[src/rtl/pc_sequencer.sv]
// Program-counter stage for the pipelined fetch path. It selects the next PC from branch,
// jump and sequential sources, and it holds one redirect that arrives while fetch is stalled.
module pc_sequencer #(
    parameter int               WIDTH      = 32,
    parameter logic [WIDTH-1:0] INC        = WIDTH'(4),
    parameter logic [WIDTH-1:0] RESET_PC   = '0,
    parameter int               ALIGN_BITS = 2
) (
    input  logic             clk,
    input  logic             rst_n,
    input  logic             stall,
    input  logic             branch_taken,
    input  logic [WIDTH-1:0] branch_target,
    input  logic             jump,
    input  logic [WIDTH-1:0] jump_target,
    output logic [WIDTH-1:0] pc,
    output logic [WIDTH-1:0] pc_seq,
    output logic             redirect_pending,
    output logic             misaligned
);

    logic [WIDTH-1:0] pc_q, pc_d;
    logic             pend_valid_q, pend_valid_d;
    logic [WIDTH-1:0] pend_target_q, pend_target_d;

    assign pc_seq = pc_q + INC;

    always_comb begin
        pc_d          = pc_q;
        pend_valid_d  = pend_valid_q;
        pend_target_d = pend_target_q;
        if (!stall) begin
            // Branch (EX) is older than a buffered redirect, which is older than a jump (ID).
            if (branch_taken)      pc_d = branch_target;
            else if (pend_valid_q) pc_d = pend_target_q;
            else if (jump)         pc_d = jump_target;
            else                   pc_d = pc_seq;
            pend_valid_d = 1'b0;
        end else if (branch_taken) begin
            pend_valid_d  = 1'b1;
            pend_target_d = branch_target;
        end else if (jump && !pend_valid_q) begin
            pend_valid_d  = 1'b1;
            pend_target_d = jump_target;
        end
    end

    always_ff @(posedge clk) begin
        if (!rst_n) begin
            pc_q          <= RESET_PC;
            pend_valid_q  <= 1'b0;
            pend_target_q <= '0;
        end else begin
            pc_q          <= pc_d;
            pend_valid_q  <= pend_valid_d;
            pend_target_q <= pend_target_d;
        end
    end

    assign pc               = pc_q;
    assign redirect_pending = pend_valid_q;

    generate
        if (ALIGN_BITS > 0) begin : g_align
            assign misaligned = |pc_q[ALIGN_BITS-1:0];
        end else begin : g_no_align
            assign misaligned = 1'b0;
        end
    endgenerate

endmodule

[config.mk]
export PLATFORM = ihp-sg13g2
export DESIGN_NAME = pc_sequencer
export DESIGN_NICKNAME = d
export VERILOG_FILES = /design/src/rtl/pc_sequencer.sv
export SDC_FILE = /design/constraint.sdc
export NUM_CORES = 1
export LEC_CHECK = 0
export BUFFER_PORTS_ARGS = -buffer_cell sg13g2_buf_2
export CAP_MARGIN = 20
export CORE_MARGIN = 17
export CORE_UTILIZATION = 60
export DETAILED_ROUTE_END_ITERATION = 8
export GPL_TIMING_DRIVEN = 0
export PLACE_DENSITY_LB_ADDON = 0.25
export SYNTH_ARGS = -nofsm -noshare
export SYNTH_HDL_FRONTEND = slang
export SYNTH_SLANG_ARGS = --single-unit
[constraint.sdc]
create_clock -name clk -period 2.4 [get_ports clk]
set_clock_uncertainty 0.2 [all_clocks]
set_input_delay 0.24 -clock clk [delete_from_list [all_inputs] [get_ports clk]]
set_output_delay 0.24 -clock clk [all_outputs]
set_load 0.02 [all_outputs]
==> impl_table.tex, run 1 <==
\begin{tabular}{lr}
\hline
Metric & Value \\
\hline
\multicolumn{2}{l}{\textbf{Job}} \\
Max capacitance violation total & 0 \\
\multicolumn{2}{l}{\textbf{Placed design}} \\
Hpwl dp & 22800 µm \\
Post-Place Cell Area & 0.0108 mm² \\
GPL Wtd Cong & 0.512 \\
Number of buffers added on ports & 131 \\
\multicolumn{2}{l}{\textbf{Logic synthesis}} \\
Most area-consuming cells after synthesis & dfrbpq\_1 36\%, o21ai\_1 6.5\%, nor2\_1 6.0\% \\
Main flop type after synthesis & dfrbpq\_1 \\
Combined area of all synthesized cells & 0.00878 mm² \\
Instance count of the mapped netlist & 652 \\
Number of distinct standard cells referenced by the synthesized netlist & 32 \\
Share of the synthesized area in the top cell type & 36.3\% \\
Library cell with the highest instance count after synthesis & nor2\_1 \\
Post-synthesis average cell area & 13.5 µm² \\
Top cell type by total area after synthesis & dfrbpq\_1 \\
Yosys warning count & 1 \\
Sequential share of the synthesized area & 36.3\% \\
Flip-flop and latch count after synthesis & 65 \\
Ranking of synthesized cells by instance count & 72 x nor2\_1, 65 x dfrbpq\_1, 63 x o21ai\_1, 61 x nand2\_1, 50 x buf\_1 \\
\multicolumn{2}{l}{\textbf{Critical path}} \\
Worst reg2reg path startpoint & redirect\_pending\$\_SDFFE\_PN0P\_ \\
Critical Path, Cell by Cell & nand4\_1 -> nor4\_2 -> buf\_2 -> nand4\_1 -> xor2\_1 -> inv\_1 -> buf\_2 \\
Crit Path Max Fanout & 8 \\
Worst path bufs/invs & 3 \\
Kind of launch point of the worst setup path & flip-flop \\
Endpoint arrival time on the critical path & 1.92 ns \\
CP Data Required Time & 1.96 ns \\
CP top delay family & simple AND/OR/NAND/NOR gates \\
Worst flop-to-flop path endpoint & pend\_target\_q[2]\$\_SDFFE\_PN0P\_ \\
Critical path's slowest cell & nand4\_1 \\
Delay contributed by the slowest stage of the critical path & 0.31 ns \\
R2R setup slack & 0.09 ns \\
Type of element capturing the critical path & primary output \\
Worst r2r path cells & 10 \\
Kind of critical path & reg -> out \\
\multicolumn{2}{l}{\textbf{Detailed routing}} \\
Post-DR wirelength/cell & 31.7 µm \\
Routed via count divided by cell count & 6.80 \\
Post-detailed-route DRC marker count & 0 \\
Antenna-violating nets left & 0 \\
First-pass DRT Iterations & 5 \\
Iteration-0 DRC Markers & 864 \\
Vias after detailed routing & 6617 \\
Metal4 Routed Length & 5330 µm \\
Routed length on Metal2 & 12800 µm \\
Routed wire length & 30800 µm \\
Sum of Metal3 wire segment lengths after detailed routing & 12300 µm \\
\multicolumn{2}{l}{\textbf{Timing}} \\
Final setup fails & 0 \\
Peak clock frequency supported by timing & 424 MHz \\
Worst slew pin tran & 0.540 ns \\
Worst-case headroom to the max-slew limit & 78.5\% \\
Number of max-fanout violations in the final report & 1 \\
Worst hold margin & 0.00925 ns \\
Crit path time final & 2.36 ns \\
RSZ-0062 raised after global routing & true \\
Hold Fails Final Rpt & 0 \\
Max-slew violation total from the final report & 0 \\
Final worst path period share & 98.2\% \\
\multicolumn{2}{l}{\textbf{Global route}} \\
GR Util Metal2 & 41.7\% \\
Global-route usage over all layers & 17.2\% \\
Global route hottest layer & Metal2 \\
GRT overflow & 0 \\
Vias in the first global route & 6117 \\
Initial antenna violation count & 0 \\
Pin count of the biggest net entering global routing & 17 \\
Global-route wire length before repair & 45800 µm \\
Metal3 Usage GRT & 25.0\% \\
Global-route Metal4 utilization & 4.43\% \\
\multicolumn{2}{l}{\textbf{CTS}} \\
Number of buffers created by CTS & 17 \\
Buffer type at the clock tree root & buf\_4 \\
Maximum root-to-sink buffer count & 2 \\
Clock Sinks & 65 \\
Clock latency on the worst-skew pair & 0.34 ns \\
\# H-tree levels & 4 \\
TritonCTS clock tree & done \\
Clock-pin slew on the worst setup and hold paths & 0.03 ns \\
\multicolumn{2}{l}{\textbf{Die}} \\
Std cell rows & 31 \\
Total Die Area & 0.0240 mm² \\
Die span in x & 155 µm \\
Initial cell density of the core & 62.2\% \\
Well-tap cell count & 0 \\
I/O pin count & 135 \\
Core footprint & 0.0141 mm² \\
Height of the chip & 155 µm \\
\multicolumn{2}{l}{\textbf{Power and ir drop}} \\
PD cells & 258 mW/mm² \\
Leak pwr & 227 nW \\
Maximum vdd drop & 4000 µV \\
\multicolumn{2}{l}{\textbf{Cells and area}} \\
Final net count & 1029 \\
Combined flip-flop and latch cell area & 0.00318 mm² \\
ANT cells & 0 \\
Count of fill cells added during filler insertion & 546 \\
Non-Filler Cell Area, Final & 0.0120 mm² \\
Final core occ & 84.7\% \\
Layout-stage area growth over the synthesis result & 36.2\% \\
Fraction of layout cells with a size suffix above 1 & 17.5\% \\
Area occupied by multi-input gates & 0.00481 mm² \\
\multicolumn{2}{l}{\textbf{Outcome}} \\
Violated checks & max-fanout violations \\
Outcome & finished with violations \\
\multicolumn{2}{l}{\textbf{Hold path}} \\
Startpoint of the lowest-slack hold path & jump\_target[2] \\
Type of the worst min-delay path & in -> reg \\
Number of cells on the worst hold path & 4 \\
Hold Path Sink & pend\_target\_q[2]\$\_SDFFE\_PN0P\_ \\
\hline
\end{tabular}
## power breakdown
part           internal (mW)  switching, mW  total [mW]
clock                  0.522          0.360       0.882
combinational          0.242          0.354       0.597
sequential              1.56         0.0420        1.60
total                   2.32          0.757        3.08
## layer usage
layer / vias up / part of all wire, %
Metal5: - / 1.3
Metal4: 57 / 17
Metal3: 756 / 40
Metal2: 2915 / 41
Metal1: 2889 / -
## layout make-up
| cell class | instances | area share (%) |
|---|---|---|
| inverters | 31 | 1.41 |
| tie cells | 65 | 3.94 |
| flip-flops and latches | 65 | 26.6 |
| plain buffers | 64 | 5.28 |
| repair buffers | 225 | 18.6 |
| multi-input cells | 491 | 40.2 |
| clock inverters | 15 | 0.683 |
| clock buffers | 17 | 3.28 |
## per-stage QoR
stage               power, mW  cells  setup WS [ns]  setup TNS (ns)
finish                   3.08    973         0.0426               0
global route             3.17    973        -0.0400         -0.0400
CTS                      3.04    964        0.00704               0
detailed placement       2.14    893        -0.0659         -0.0659
global placement         2.10    847          0.333               0
floorplan                1.91    716          0.649               0
## worst register-to-register path: stages (launching register included)
cell	delay (ns)
dfrbpq_1	0.17
buf_1	0.11
buf_1	0.17
nand2b_1	0.31
a21oi_1	0.14
buf_1	0.14
buf_1	0.26
buf_1	0.21
buf_1	0.26
nor2_1	0.08
nor3_1	0.12
## cells in the final DEF, fill, tap and decap left out, types with 18 or more instances in the layout
master	Yosys	routed
nand3_1	32	32
nor3_1	33	32
o21ai_1	63	63
xnor2_1	19	19
dfrbpq_1	65	65
buf_2	3	137
a22oi_1	18	18
inv_1	31	46
tiehi	1	65
buf_8	9	25
buf_1	50	103
a21oi_1	46	46
nor2_1	72	72
nand4_1	24	24
a221oi_1	19	19
dlygate4sd3_1	0	38
nand2_1	61	61
## kinds of logic after synthesis
logic type | count (synthesis) | synth area share (%)
XOR/XNOR | 27 | 4.46
AND/OR/NAND/NOR | 294 | 29.2
other | 1 | 0.0827
multiplexers | 13 | 2.69
AO/OA/AOI/OAI | 157 | 18.2
flip-flops | 65 | 36.3
buffers and inverters | 95 | 9.11
## worst max-delay path by stage
stage	from	endpoint	cells after the start
2_1_floorplan	pc[8]$_SDFFE_PN0N_	pc_seq[28]	5
3_3_place_gp	branch_taken	pc[29]$_SDFFE_PN0N_	8
3_5_place_dp	branch_taken	pc[29]$_SDFFE_PN0N_	12
4_1_cts	pc[4]$_SDFFE_PN0N_	pc_seq[31]	9
5_1_grt	pc[9]$_SDFFE_PN0N_	pc_seq[31]	7
6_report	pc[10]$_SDFFE_PN0N_	pc_seq[31]	7
## sequential cells by signal, summed over array words and instances (netlist names)
name	flops
redirect_pending	1
pc	32
pend_target_q	32
## what timing repair did
| action | CTS | global route |
|---|---|---|
| hold endpoints to repair | 34 | 1 |
| setup buffers | 2 | 8 |
| hold buffers | 37 | 1 |
| endpoints found under the setup margin | 8 | 10 |
| pin swaps | 1 | 5 |
| gates resized for setup | 3 | 1 |
Note: power is estimated with default switching activity, not from simulation.
==> inputs of run 2 (changes only) <==
--- a/config.mk
+++ b/config.mk
@@ -7,10 +7,13 @@
 export LEC_CHECK = 0
 export BUFFER_PORTS_ARGS = -buffer_cell sg13g2_buf_2
 export CAP_MARGIN = 20
+export CELL_PAD_IN_SITES_DETAIL_PLACEMENT = 0
+export CELL_PAD_IN_SITES_GLOBAL_PLACEMENT = 1
 export CORE_MARGIN = 17
-export CORE_UTILIZATION = 60
+export CORE_UTILIZATION = 45
 export DETAILED_ROUTE_END_ITERATION = 8
 export GPL_TIMING_DRIVEN = 0
+export HOLD_SLACK_MARGIN = 0.03
 export PLACE_DENSITY_LB_ADDON = 0.25
 export SYNTH_ARGS = -nofsm -noshare
 export SYNTH_HDL_FRONTEND = slang
==> impl_table.tex, run 2 (synthesis results as in run 1) <==
\begin{tabular}{lr}
\hline
Metric & Value \\
\hline
\multicolumn{2}{l}{\textbf{Outcome}} \\
Outcome & finished with violations \\
Violated checks & max-fanout violations \\
\multicolumn{2}{l}{\textbf{Detailed routing}} \\
First-pass DRT Iterations & 5 (unchanged) \\
Routed via count divided by cell count & 6.29 (-7.5\%) \\
Routed wire length & 30400 µm (-1.4\%) \\
Vias after detailed routing & 6080 (-8.1\%) \\
Antenna-violating nets left & 0 (unchanged) \\
Post-detailed-route DRC marker count & 0 (unchanged) \\
Metal4 Routed Length & 3090 µm (-42\%) \\
Sum of Metal3 wire segment lengths after detailed routing & 13200 µm (+7.2\%) \\
Routed length on Metal2 & 13900 µm (+9.4\%) \\
Top Metal Used & Metal5 \\
Post-DR wirelength/cell & 31.5 µm (-0.75\%) \\
Iteration-0 DRC Markers & 524 (-39\%) \\
\multicolumn{2}{l}{\textbf{Global route}} \\
Vias in the first global route & 5937 (-2.9\%) \\
Global-route usage over all layers & 13.6\% (-3.6 points) \\
Pin count of the biggest net entering global routing & 17 (unchanged) \\
Global-route wire length before repair & 45100 µm (-1.5\%) \\
GRT overflow & 0 (unchanged) \\
Initial antenna violation count & 0 (unchanged) \\
\multicolumn{2}{l}{\textbf{CTS}} \\
TritonCTS clock tree & done \\
Maximum root-to-sink buffer count & 2 (unchanged) \\
Number of buffers created by CTS & 17 (unchanged) \\
Clock-pin slew on the worst setup and hold paths & 0.03 ns (about the same) \\
Clock Sinks & 65 (unchanged) \\
Clock latency on the worst-skew pair & 0.30 ns (-0.04 ns) \\
Buffer type at the clock tree root & buf\_8 \\
\# H-tree levels & 4 (unchanged) \\
\multicolumn{2}{l}{\textbf{Placed design}} \\
Number of buffers added on ports & 131 (unchanged) \\
Post-Place Cell Area & 0.0108 mm² (unchanged) \\
GPL Wtd Cong & 0.534 (+4.2\%) \\
Hpwl dp & 24100 µm (+5.8\%) \\
\multicolumn{2}{l}{\textbf{Critical path}} \\
Source of the critical timing path & pc[4]\$\_SDFFE\_PN0N\_ \\
Worst r2r path cells & 12 (+2) \\
Kind of launch point of the worst setup path & flip-flop \\
CP Data Required Time & 1.96 ns (about the same) \\
R2R setup slack & 0.15 ns (+0.06 ns) \\
Worst reg2reg path startpoint & redirect\_pending\$\_SDFFE\_PN0P\_ \\
Crit Path Max Fanout & 8 (unchanged) \\
Kind of critical path & reg -> out \\
Type of element capturing the critical path & primary output \\
Endpoint arrival time on the critical path & 1.82 ns (-0.10 ns) \\
\multicolumn{2}{l}{\textbf{Timing}} \\
Worst-case headroom to the max-slew limit & 75.6\% (-2.9 points) \\
Hold Fails Final Rpt & 0 (unchanged) \\
Setup TNS Final & 0 ns (unchanged) \\
RSZ-0062 raised after global routing & false \\
Worst slew pin tran & 0.612 ns (+0.0716 ns) \\
Final setup fails & 0 (unchanged) \\
Final worst path period share & 94.3\% (-3.9 points) \\
Crit path time final & 2.26 ns (-0.0943 ns) \\
Number of max-fanout violations in the final report & 1 (unchanged) \\
Peak clock frequency supported by timing & 442 MHz (+4.2\%) \\
Max-slew violation total from the final report & 0 (unchanged) \\
Worst hold margin & 0.0447 ns (+0.0355 ns) \\
\multicolumn{2}{l}{\textbf{Die}} \\
Initial cell density of the core & 46.4\% (-16 points) \\
Total Die Area & 0.0302 mm² (+26\%) \\
Std cell rows & 36 (+16\%) \\
Height of the chip & 174 µm (+12\%) \\
Well-tap cell count & 0 (unchanged) \\
Die span in x & 174 µm (+12\%) \\
Core footprint & 0.0189 mm² (+34\%) \\
I/O pin count & 135 (unchanged) \\
\multicolumn{2}{l}{\textbf{Power and ir drop}} \\
Total Power & 3.65 mW (+18\%) \\
Maximum vdd drop & 6750 µV (+68\%) \\
PD cells & 297 mW/mm² (+15\%) \\
Leak pwr & 496 nW (+120\%) \\
\multicolumn{2}{l}{\textbf{Cells and area}} \\
Fraction of layout cells with a size suffix above 1 & 17.9\% (+0.42 points) \\
Most common cell after layout, fill and taps aside & buf\_2 \\
Final net count & 1023 (-0.58\%) \\
Count of fill cells added during filler insertion & 1015 (+86\%) \\
ANT cells & 0 (unchanged) \\
Final core occ & 64.8\% (-20 points) \\
Most used cells in the layout excluding fill and tap cells & 135 x buf\_2, 99 x buf\_1, 72 x nor2\_1, 65 x tiehi, 64 x dfrbpq\_1 \\
Layout-stage area growth over the synthesis result & 39.7\% \\
Non-Filler Cell Area, Final & 0.0123 mm² (+2.6\%) \\
\multicolumn{2}{l}{\textbf{Hold path}} \\
Type of the worst min-delay path & in -> reg \\
Startpoint of the lowest-slack hold path & jump\_target[6] \\
Number of cells on the worst hold path & 4 (unchanged) \\
\multicolumn{2}{l}{\textbf{Job}} \\
Max capacitance violation total & 0 (unchanged) \\
\hline
\end{tabular}
[run 2: cell types whose count changed in the layout (fill, tap and decap cells not counted)]
cell           previous run  this run
buf_2                   137       135
dfrbpq_2                  0         1
nand2b_1                 13        12
dlygate4sd3_1            38        35
buf_8                    25        10
buf_16                    0        16
dfrbpq_1                 65        64
buf_1                   103        99
buf_4                     3         5
nand2b_2                  0         1
[run 2: metal layers]
| metal | GRT usage [%] | vias to the layer above |
|---|---|---|
| Metal1 | - | 2876 |
| Metal5 | 0.0461 | - |
| Metal4 | 1.41 | 14 |
| Metal3 | 21.0 | 385 |
| Metal2 | 33.6 | 2805 |
[run 2: path summary, 6_finish.rpt]
path,endpoint
worst max-delay path,pc_seq[31]
worst min-delay path,pend_target_q[6]$_SDFFE_PN0P_
worst max register to register,pend_target_q[31]$_SDFFE_PN0P_
worst min register to register,pend_target_q[0]$_SDFFE_PN0P_
[run 2: worst max-delay path: stages (launching register included)]
cell      delay [ns]
dfrbpq_1        0.19
buf_2           0.11
nand4_1         0.17
buf_4           0.15
nor4_2          0.19
buf_4           0.18
nand4_1         0.17
xor2_1          0.20
inv_1           0.06
buf_2           0.10
[run 2: metrics by stage]
stage / setup WS, ns / cells
final: 0.137 / 967
after CTS: 0.0148 / 962
after global routing: 0.0129 / 967
after global placement: 0.250 / 847
after detailed placement: -0.0708 / 893
after floorplan: 0.649 / 716
[run 2: repair_timing]
item,4_1_cts,5_1_grt
hold buffers,35,0
setup buffers,2,5
resized for setup,1,6
hold endpoints to repair,33,0
setup endpoints to repair,7,17
pin swaps,1,4
[run 2: where the power goes]
| part | internal (mW) | switching, mW |
|---|---|---|
| Clock | 1.02 | 0.445 |
| Sequential | 1.56 | 0.0409 |
| Combinational | 0.239 | 0.345 |
| Total | 2.82 | 0.831 |
[run 2: final cells by class]
cell class	count	area, µm²	share of cell area [%]
Multi-Input combinational cell	491	4810	39.2
Clock inverter	15	81.6	0.665
Buffer	64	631	5.15
Inverter	31	169	1.38
Tie cell	65	472	3.84
Sequential cell	65	3190	26.0
Timing Repair Buffer	219	2170	17.7
Clock buffer	17	749	6.11
==> inputs of run 3 (changes only) <==
--- a/config.mk
+++ b/config.mk
@@ -11,6 +11,7 @@
 export CELL_PAD_IN_SITES_GLOBAL_PLACEMENT = 1
 export CORE_MARGIN = 17
 export CORE_UTILIZATION = 45
+export CTS_BUF_LIST = sg13g2_buf_16
 export DETAILED_ROUTE_END_ITERATION = 8
 export GPL_TIMING_DRIVEN = 0
 export HOLD_SLACK_MARGIN = 0.03
==> impl_table.tex, run 3 (synthesis results as in run 1) <==
\begin{tabular}{lr}
\hline
Metric & Value \\
\hline
\multicolumn{2}{l}{\textbf{Detailed routing}} \\
Routed wire length & 30000 µm (-1.3\%) \\
Post-DR wirelength/cell & 32.3 µm (+2.7\%) \\
Antenna-violating nets left & 0 (unchanged) \\
Post-detailed-route DRC marker count & 0 (unchanged) \\
Routed via count divided by cell count & 6.40 (+1.9\%) \\
Vias after detailed routing & 5950 (-2.1\%) \\
First-pass DRT Iterations & 4 (-1) \\
Iteration-0 DRC Markers & 483 (-7.8\%) \\
\multicolumn{2}{l}{\textbf{Timing}} \\
Final worst path period share & 95.6\% (+1.3 points) \\
Worst slew pin tran & 0.614 ns (+0.00164 ns) \\
Hold Fails Final Rpt & 0 (unchanged) \\
Peak clock frequency supported by timing & 436 MHz (-1.3\%) \\
Crit path time final & 2.29 ns (+0.0308 ns) \\
Final setup fails & 0 (unchanged) \\
RSZ-0062 raised after global routing & false \\
Post-route worst setup slack & 0.106 ns (-0.0308 ns) \\
Max-slew violation total from the final report & 0 (unchanged) \\
Worst hold margin & 0.0587 ns (+0.0140 ns) \\
Worst-case headroom to the max-slew limit & 75.5\% (about the same) \\
Number of max-fanout violations in the final report & 1 (unchanged) \\
\multicolumn{2}{l}{\textbf{Placed design}} \\
Hpwl dp & 24100 µm (unchanged) \\
Inst Count DP & 893 (unchanged) \\
Minimum setup slack after placement & -0.0708 ns (unchanged) \\
Number of buffers added on ports & 131 (unchanged) \\
GPL Wtd Cong & 0.534 (unchanged) \\
Post-Place Cell Area & 0.0108 mm² (unchanged) \\
\multicolumn{2}{l}{\textbf{Cells and area}} \\
Final net count & 985 (-3.7\%) \\
Count of fill cells added during filler insertion & 1056 (+4.0\%) \\
Fraction of layout cells with a size suffix above 1 & 18.5\% (+0.62 points) \\
Final core occ & 61.8\% (-3.0 points) \\
Non-Filler Cell Area, Final & 0.0117 mm² (-4.6\%) \\
Combined flip-flop and latch cell area & 0.00319 mm² (unchanged) \\
Most common cell after layout, fill and taps aside & buf\_2 \\
ANT cells & 0 (unchanged) \\
Area occupied by multi-input gates & 0.00480 mm² (-0.23\%) \\
Post-Layout Cell Count & 929 (-3.9\%) \\
Layout-stage area growth over the synthesis result & 33.2\% \\
Most used cells in the layout excluding fill and tap cells & 136 x buf\_2, 94 x buf\_1, 72 x nor2\_1, 65 x tiehi, 64 x dfrbpq\_1 \\
\multicolumn{2}{l}{\textbf{Critical path}} \\
Type of element capturing the critical path & primary output \\
Endpoint arrival time on the critical path & 1.85 ns (+0.03 ns) \\
R2R setup slack & 0.14 ns (about the same) \\
Crit Path Max Fanout & 8 (unchanged) \\
Source of the critical timing path & pc[4]\$\_SDFFE\_PN0N\_ \\
Worst reg2reg path startpoint & redirect\_pending\$\_SDFFE\_PN0P\_ \\
Kind of critical path & reg -> out \\
CP Data Required Time & 1.96 ns (about the same) \\
Kind of launch point of the worst setup path & flip-flop \\
\multicolumn{2}{l}{\textbf{Die}} \\
Total Die Area & 0.0302 mm² (unchanged) \\
Die span in x & 174 µm (unchanged) \\
Height of the chip & 174 µm (unchanged) \\
Well-tap cell count & 0 (unchanged) \\
Std cell rows & 36 (unchanged) \\
I/O pin count & 135 (unchanged) \\
Core footprint & 0.0189 mm² (unchanged) \\
Initial cell density of the core & 46.4\% (unchanged) \\
\multicolumn{2}{l}{\textbf{CTS}} \\
Maximum root-to-sink buffer count & 2 (unchanged) \\
Clock Sinks & 65 (unchanged) \\
Number of buffers created by CTS & 17 (unchanged) \\
Buffer type at the clock tree root & buf\_16 \\
TritonCTS clock tree & done \\
Clock-pin slew on the worst setup and hold paths & 0.02 ns (about the same) \\
Clock latency on the worst-skew pair & 0.22 ns (-0.08 ns) \\
\# H-tree levels & 4 (unchanged) \\
\multicolumn{2}{l}{\textbf{Global route}} \\
Initial antenna violation count & 0 (unchanged) \\
Global-route wire length before repair & 44300 µm (-1.7\%) \\
Pin count of the biggest net entering global routing & 17 (unchanged) \\
GRT overflow & 0 (unchanged) \\
Vias in the first global route & 5792 (-2.4\%) \\
Global-route usage over all layers & 13.4\% (-0.18 points) \\
\multicolumn{2}{l}{\textbf{Hold path}} \\
Type of the worst min-delay path & in -> reg \\
Startpoint of the lowest-slack hold path & branch\_target[3] \\
\multicolumn{2}{l}{\textbf{Power and ir drop}} \\
Leak pwr & 519 nW (+4.7\%) \\
Maximum vdd drop & 8830 µV (+31\%) \\
PD cells & 311 mW/mm² (+4.6\%) \\
\multicolumn{2}{l}{\textbf{Job}} \\
Max capacitance violation total & 0 (unchanged) \\
\multicolumn{2}{l}{\textbf{Outcome}} \\
Violated checks & max-fanout violations \\
Outcome & finished with violations \\
\hline
\end{tabular}
## run 3: changes by cell type in the layout (fill, tap and decap cells not counted)
cell / delta
nor4_1: +1
buf_16: +1
buf_1: -5
buf_8: -1
nor4_2: -1
buf_2: +1
buf_4: -1
dlygate4sd3_1: -33
## run 3: final cells by class
class | count | area share (%)
buffer | 64 | 5.40
clock buffer | 17 | 6.59
clock inverter | 15 | 0.698
inverter | 31 | 1.44
multi-input combinational | 491 | 41.0
sequential | 65 | 27.2
tie | 65 | 4.03
timing repair buffer | 181 | 13.6
## run 3: power by group
| group | switching (mW) | total [mW] | internal [mW] |
|---|---|---|---|
| logic | 0.342 | 0.553 | 0.211 |
| registers | 0.0415 | 1.60 | 1.56 |
| clock network | 0.441 | 1.48 | 1.04 |
## run 3: per-stage QoR
step	power (mW)	TNS [ns]
after floorplan	1.91	0
after global placement	2.12	0
after detailed placement	2.15	-0.0952
after CTS	3.64	0
after global routing	3.75	0
final	3.64	0
## run 3: worst paths after layout
kind / end / cells past startpoint
max: pc_seq[31] / 9
max reg2reg: pend_target_q[31]$_SDFFE_PN0P_ / 12
min: pc[3]$_SDFFE_PN0N_ / 3
min reg2reg: pend_target_q[29]$_SDFFE_PN0P_ / 2
## run 3: worst max-delay path: stages (launching register included)
cell and delay [ns]:
dfrbpq_1 0.19, buf_2 0.11, nand4_1 0.17, buf_4 0.15, nor4_2 0.27, buf_4 0.21, nand4_1 0.17, xor2_1 0.20
inv_1 0.06, buf_2 0.10
## run 3: layer usage
metal,global-route usage (%),wire [µm],share of wire [%]
Metal3,20.9,13200,44
Metal4,1.23,2470,8.2
Metal2,33.0,14100,47
Metal5,0.0461,220,0.73
## run 3: what timing repair did
item | 4_1_cts | 5_1_grt
setup endpoints to repair | 4 | 12
hold endpoints to repair | 2 | 0
pin swaps | 1 | 2
resized for setup | 0 | 7
setup buffers | 2 | 0
hold buffers | 2 | 0
